==> config.mk <==
export PLATFORM = ihp-sg13g2
export DESIGN_NAME = serial_deserializer
export DESIGN_NICKNAME = d
export VERILOG_FILES = /design/src/rtl/serial_deserializer.sv
export SDC_FILE = /design/constraint.sdc
export NUM_CORES = 1
export LEC_CHECK = 0
export BUFFER_PORTS_ARGS = -buffer_cell sg13g2_buf_2
export CAP_MARGIN = 20
export CORE_AREA = 20 20 101 104
export CTS_CLUSTER_SIZE = 8
export DETAILED_ROUTE_END_ITERATION = 10
export DIE_AREA = 0 0 121 124
export PLACE_DENSITY = 0.57
export REMOVE_ABC_BUFFERS = 1
export SETUP_SLACK_MARGIN = 0.1
export SYNTH_ARGS = -nofsm -noshare
export SYNTH_HDL_FRONTEND = slang
export SYNTH_SLANG_ARGS = --single-unit
==> constraint.sdc <==
create_clock -name clk -period 0.9 [get_ports clk]
set_input_delay 0.18 -clock clk [delete_from_list [all_inputs] [get_ports clk]]
set_output_delay 0.18 -clock clk [all_outputs]
set_load 0.01 [all_outputs]
==> src/rtl/serial_deserializer.sv <==
// serial_deserializer
//   Receives 8N1 frames (start bit 0, 8 data bits LSB first, stop bit 1) on
//   an idle-high line that is synchronous to clk.  The start bit is
//   confirmed at mid-bit, and each later bit is sampled one bit period
//   after the previous sample.  A byte is published only when its stop bit
//   reads 1.
//
// Parameters
//   CLKS_PER_BIT : clock cycles per serial bit (even, >= 2)
//
// Ports
//   clk       : single clock, rising edge
//   reset     : synchronous, active-high
//   serial_in : serial line, idle high
//   data      : last correctly received byte; changes only with valid
//   valid     : one-cycle pulse, new byte on data
//   frame_err : one-cycle pulse, stop bit sampled as 0
//   busy      : receiver is not idle
module serial_deserializer #(
   parameter int unsigned CLKS_PER_BIT = 4
) (
   input  logic       clk,
   input  logic       reset,
   input  logic       serial_in,
   output logic [7:0] data,
   output logic       valid,
   output logic       frame_err,
   output logic       busy
);

   localparam int unsigned CW = (CLKS_PER_BIT > 1) ? $clog2(CLKS_PER_BIT) : 1;
   localparam logic [CW-1:0] CNT_LAST = CW'(CLKS_PER_BIT - 1);
   localparam logic [CW-1:0] CNT_HALF = CW'(CLKS_PER_BIT / 2 - 1);

   typedef enum logic [1:0] {
      IDLE,
      START,
      DATA,
      STOP
   } state_t;

   state_t          state_q, state_d;
   logic [CW-1:0]   cnt_q, cnt_d;
   logic [2:0]      idx_q, idx_d;
   logic [7:0]      shift_q, shift_d;
   logic [7:0]      data_q, data_d;
   logic            valid_q, valid_d;
   logic            frame_err_q, frame_err_d;

   always_ff @(posedge clk) begin
      if (reset) begin
         state_q     <= IDLE;
         cnt_q       <= '0;
         idx_q       <= '0;
         shift_q     <= '0;
         data_q      <= '0;
         valid_q     <= 1'b0;
         frame_err_q <= 1'b0;
      end else begin
         state_q     <= state_d;
         cnt_q       <= cnt_d;
         idx_q       <= idx_d;
         shift_q     <= shift_d;
         data_q      <= data_d;
         valid_q     <= valid_d;
         frame_err_q <= frame_err_d;
      end
   end

   always_comb begin
      state_d     = state_q;
      cnt_d       = cnt_q;
      idx_d       = idx_q;
      shift_d     = shift_q;
      data_d      = data_q;
      valid_d     = 1'b0;
      frame_err_d = 1'b0;

      unique case (state_q)
         IDLE: begin
            if (!serial_in) begin
               state_d = START;
               cnt_d   = '0;
            end
         end

         // The detection edge already counts as cycle 0 of the start bit, so
         // the mid-bit sample falls when cnt reaches CLKS_PER_BIT/2-1.
         START: begin
            if (cnt_q == CNT_HALF) begin
               cnt_d = '0;
               if (!serial_in) begin
                  state_d = DATA;
                  idx_d   = '0;
               end else begin
                  state_d = IDLE;
               end
            end else begin
               cnt_d = cnt_q + CW'(1);
            end
         end

         DATA: begin
            if (cnt_q == CNT_LAST) begin
               shift_d = {serial_in, shift_q[7:1]};
               cnt_d   = '0;
               idx_d   = idx_q + 3'd1;
               if (idx_q == 3'd7) begin
                  state_d = STOP;
               end
            end else begin
               cnt_d = cnt_q + CW'(1);
            end
         end

         STOP: begin
            if (cnt_q == CNT_LAST) begin
               cnt_d   = '0;
               state_d = IDLE;
               if (serial_in) begin
                  data_d  = shift_q;
                  valid_d = 1'b1;
               end else begin
                  frame_err_d = 1'b1;
               end
            end else begin
               cnt_d = cnt_q + CW'(1);
            end
         end

         default: state_d = IDLE;
      endcase
   end

   assign data      = data_q;
   assign valid     = valid_q;
   assign frame_err = frame_err_q;
   assign busy      = (state_q != IDLE);

endmodule
Yosys cells after proc, flatten, opt, wreduce, memory -nomap -nowiden
Index checks and enable logic that the tools add are counted.

Register bits: 25. Input port bits: 3. Output and inout bits: 11. Word-level logic and storage cells: 49.

$add $sub $neg: 2. Equality and inequality tests: 12. Multiplexer cells: 17. Bitwise operators: 2. Reduce and logical (&&, ||, !) cells: 9.

Operators with widths (number): two-way mux 2 bit (9); inequality test 2 bit (second input constant) (6); two-way mux 3 bit (3); case mux 2 bit (4 select lines) (1); == test 2 bit (second input constant) (3); case mux 2 bit (3 select lines) (1); case mux 3 bit (2 select lines) (1); AND reduction 5 bit (1); == test 2 x 1 -> 1 bit (second input constant) (2); AND reduction 4 bit (1); nonzero test 2 bit (2); adder 3 x 1 -> 3 bit (second input constant) (1); == test 3 bit (second input constant) (1); AND reduction 3 bit (1); OR reduction 3 bit (1); adder 2 x 1 -> 2 bit (second input constant) (1); logical NOT 2 bit (1); two-way mux 1 bit (2); NOT 1 bit (2); AND reduction 2 bit (1); OR reduction 2 bit (1).

Depth between registers and ports, before layout
Depth in word-level cells: 4. Mapped depth: 6. Depth with buffers taken out: 4.

Worst setup path after synthesis
OpenSTA, ideal clock, no wires.

Kind: register to register. From: register state_q[1]. To: register data_q[4], in the netlist data[4]. Setup time: 0.126 ns. Arrival: 0.687 ns. Data required time: 0.774 ns. Slack: 0.087 ns. Cell stages (with the launch flop): 6. Buffers on the path: 1. Clock period less this slack: 0.813 ns. Path through: dfrbpq_1 -> buf_8 -> nand2_1 -> nor3_2 -> nand2_1 -> a21oi_1.

Longest elaborated chain between the ends: 2.

Ends and longest elaborated chain: from (decl) (line 42) `state_t state_q, state_d;`; from (signal assigned) (line 60) `state_q <= state_d;`; == test 2 bit (line 79) `unique case (state_q)`; AND reduction 3 bit (no source line); to (signal assigned) (line 64) `data_q <= data_d;`; to (decl) (line 46) `logic [7:0] data_q, data_d;`.

Every way passes these cells. A chain may end at the register's enable or synchronous reset.

Final worst setup path
From: register cnt_q[1]. To: register state_q[0].

Longest elaborated chain between the ends: 3. Elaborated cells on any way between the ends: 6. Classes of those cells: eq/ne (5); reduce/logical (1).

Ends and longest elaborated chain: from (decl) (line 43) `logic [CW-1:0] cnt_q, cnt_d;`; from (signal assigned) (line 61) `cnt_q <= cnt_d;`; == test 2 bit or == test 2 x 1 -> 1 bit (tied branches) (line 104, 117, 90); inequality test 2 bit (no source line); AND reduction 5 bit (no source line) *.

Mark *: on every way between the ends. The rest lies on a longest branch, timed or not.

==> results by group <==
Run
  – Max-Cap Viols: 0

Global route
  – Pin count of the biggest net entering global routing: 9
  – All-Layer GR Usage: 0.0380
  – Busiest grt layer: Metal2
  – First-pass GRT wire length: 6.34 mm
  – GR Metal2 Demand/Resource: 0.103
  – GRT overflow: 0
  – GR Layer Usage Metal4: 0
  – Metal3 usage: 0.0539
  – Initial antenna violation count: 0
  – Vias in the first global route: 1,062

Timing
  – Final period utilization: 0.990
  – Final setup violation count: 0
  – Max-fanout violation count: 0
  – Max-slew violations: 0
  – Worst setup margin: 0.00859 ns
  – Final-report hold violation count: 0
  – Peak Freq: 1.12 GHz
  – Clock period minus worst slack: 0.891 ns
  – Hold slack final: 0.191 ns
  – Worst Tran Pin Value: 0.224 ns
  – Clock Skew: 0.00532 ns
  – Slew HR: 0.911
  – Setup TNS: 0 ns
  – RSZ-0062 raised after global routing: yes

Synthesis
  – FF+latch count, synth: 25
  – Average size of a mapped cell: 16.6 µm²
  – Cells after Synth: 134
  – Compound-Gate Fraction of Synth Area: 0.149
  – Post-synthesis simple-gate area fraction: 0.226
  – XOR/XNOR share of the synthesized area: 0
  – Post-synthesis mux area share: 0
  – Cell variety after synth: 27
  – Register area share after synthesis: 0.551
  – Cell Area, Synth: 2220 µm²
  – Largest family of logic cells by synthesized area: simple AND/OR/NAND/NOR gates
  – Synth Warn #: 1

Pwr
  – Power Density: 718 nW/µm²
  – Total power: 2090 µW
  – Worst vdd ir: 0.00800 V
  – Static Leak: 0.229 µW

Setup path
  – Crit Path Max Fanout: 4
  – Critical path capture point type: flop
  – Most frequent CP cell: nand2_1
  – Startpoint Class: flop
  – CP bufs+invs: 1
  – Setup slack, reg-to-reg: 0.009 ns
  – Crit path cell chain: buf_2, nand2_1, nor3_2, nand2_1, a221oi_1
  – Setup CP Type: flop to flop
  – Crit path max-delay family: simple AND/OR/NAND/NOR gates
  – RR Startpoint: cnt_q[1]
  – Reg-to-Reg End: state_q[0]
  – Reg2reg path depth: 5
  – Worst Path Required: 0.95 ns
  – Critical Path Max Stage Delay: 0.21 ns
  – CP arrival: 0.94 ns
  – Worst path slowest cell: dfrbpq_2

Min path
  – Hold crit path type: input port to flop
  – Hold EP: frame_err
  – WHS Path Cells: 2
  – Hold_sp: reset

Finish
  – Area Overhead vs Synth: 31.2%
  – Util after Layout: 0.456
  – Antenna cells: 0
  – Share of layout cells above drive strength 1: 0.352
  – NumNets Final: 201

CTS
  – Root Buffer: buf_4
  – Worst-path clk slew: 0.05 ns
  – CTS Buffer Depth: 2
  – CTS Hold Bufs: 0
  – Htree depth: 2
  – CTS Buf Count: 5
  – Clock Latency Late Sink: 0.20 ns
  – CTS tree: built
  – # clock sinks: 25

Die
  – Initial Utilization: 0.348
  – Die X: 121 µm
  – Top Ports: 14
  – Std-Cell Rows: 21
  – Die Y: 124 µm
  – Tap cell count: 0
  – Core area: 6400 µm²
  – Die area: 15,000 µm²

Place
  – Placer's final routability congestion estimate: 0.453
  – Dpl hpwl: 2.76 mm
  – I/O Buffers: 13
  – Pre-CTS setup slack: -0.00289 ns

Drt
  – Remaining DRCs: 0
  – Via count: 1,070
  – DRT Pass-1 Iters: 4
  – Drt first-iter violations: 52
  – Routed wire per std cell: 20.1 µm
  – Via density: 5.38
  – DRT Wirelength: 4.00 mm
  – Post-route ant nets: 0

Status
  – Status: complete, no violations
through the flow:
stage	cells	area, µm²
after floorplan	149	2270
after global placement	180	2560
after detailed placement	180	2560
after CTS	195	2810
after global routing	199	2920
final	199	2920
synth_stat cells (all sizes together):
| cell type | instances | share of area |
|---|---|---|
| a21oi | 20 | 0.082 |
| a221oi | 2 | 0.013 |
| a22oi | 2 | 0.0098 |
| and2 | 3 | 0.012 |
| and3 | 1 | 0.0057 |
| buf | 9 | 0.056 |
| dfrbpq | 25 | 0.55 |
| inv | 6 | 0.015 |
| nand2 | 30 | 0.098 |
| nand2b | 2 | 0.0082 |
| nand3 | 2 | 0.0082 |
| nand3b | 2 | 0.011 |
| nand4 | 1 | 0.0049 |
| nor2 | 7 | 0.024 |
| nor2b | 2 | 0.0082 |
| nor3 | 4 | 0.023 |
| nor4 | 1 | 0.0049 |
| o21ai | 11 | 0.045 |
| or2 | 1 | 0.0049 |
| or3 | 2 | 0.012 |
| tiehi | 1 | 0.0033 |
flip-flops by register name, summed over array words and instances (netlist names):
| register | cells |
|---|---|
| shift_q | 8 |
| data | 8 |
| cnt_q | 2 |
| valid | 1 |
| state_q | 2 |
| frame_err | 1 |
| idx_q | 3 |
routing by layer:
metal	wire length [µm]	vias to the layer above
Metal1	-	577
Metal2	2400	466
Metal3	1500	25
Metal4	103	2
Metal5	7	-
cell usage in the layout, fill, tap and decap left out, drive strengths merged, types with 3 or more instances in the layout:
master | netlist | routed
nand2 | 30 | 30
nor2 | 7 | 7
and2 | 3 | 3
a21oi | 20 | 20
tiehi | 1 | 25
dfrbpq | 25 | 25
nor3 | 4 | 4
inv | 6 | 9
buf | 9 | 47
o21ai | 11 | 11
what timing repair did:
item,in CTS,in global routing
setup buffers,7,4
pin swaps,12,9
gates resized for setup,24,20
gates cloned,0,0
endpoints found under the hold margin,0,0
endpoints found under the setup margin,24,26
how the worst max path moves through the flow:
stage | to | startpoint | slack, ns | cells past startpoint
finish | state_q[0] | cnt_q[1] | 0.009 | 5
global route | state_q[0] | cnt_q[1] | -0.06 | 5
CTS | busy | state_q[0] | 0.04 | 4
detailed placement | shift_q[5] | state_q[1] | -0.003 | 5
global placement | shift_q[3] | state_q[1] | 0.02 | 4
floorplan | shift_q[0] | state_q[1] | -0.12 | 4
where the power goes:
part	internal (µW)	switching, µW
registers	1510	7.55
logic	45.6	71.9
clock network	215	244
total	1770	323
area by class of cell:
cell class | instances | area, µm²
clock buffers | 5 | 72.6
clock inverters | 3 | 16.3
fillers | 401 | 3480
inverters | 6 | 32.7
multi-input cells | 93 | 951
flip-flops and latches | 25 | 1230
tie cells | 25 | 181
repair buffers | 42 | 430
cells by family (layout without fill, tap and decap cells):
| logic type | count (synthesis) | in the layout |
|---|---|---|
| buf+inv | 15 | 56 |
| other cells | 1 | 25 |
| flops | 25 | 25 |
| compound gates | 35 | 35 |
| simple gates | 58 | 58 |
Power figures use the tool's default switching activity.
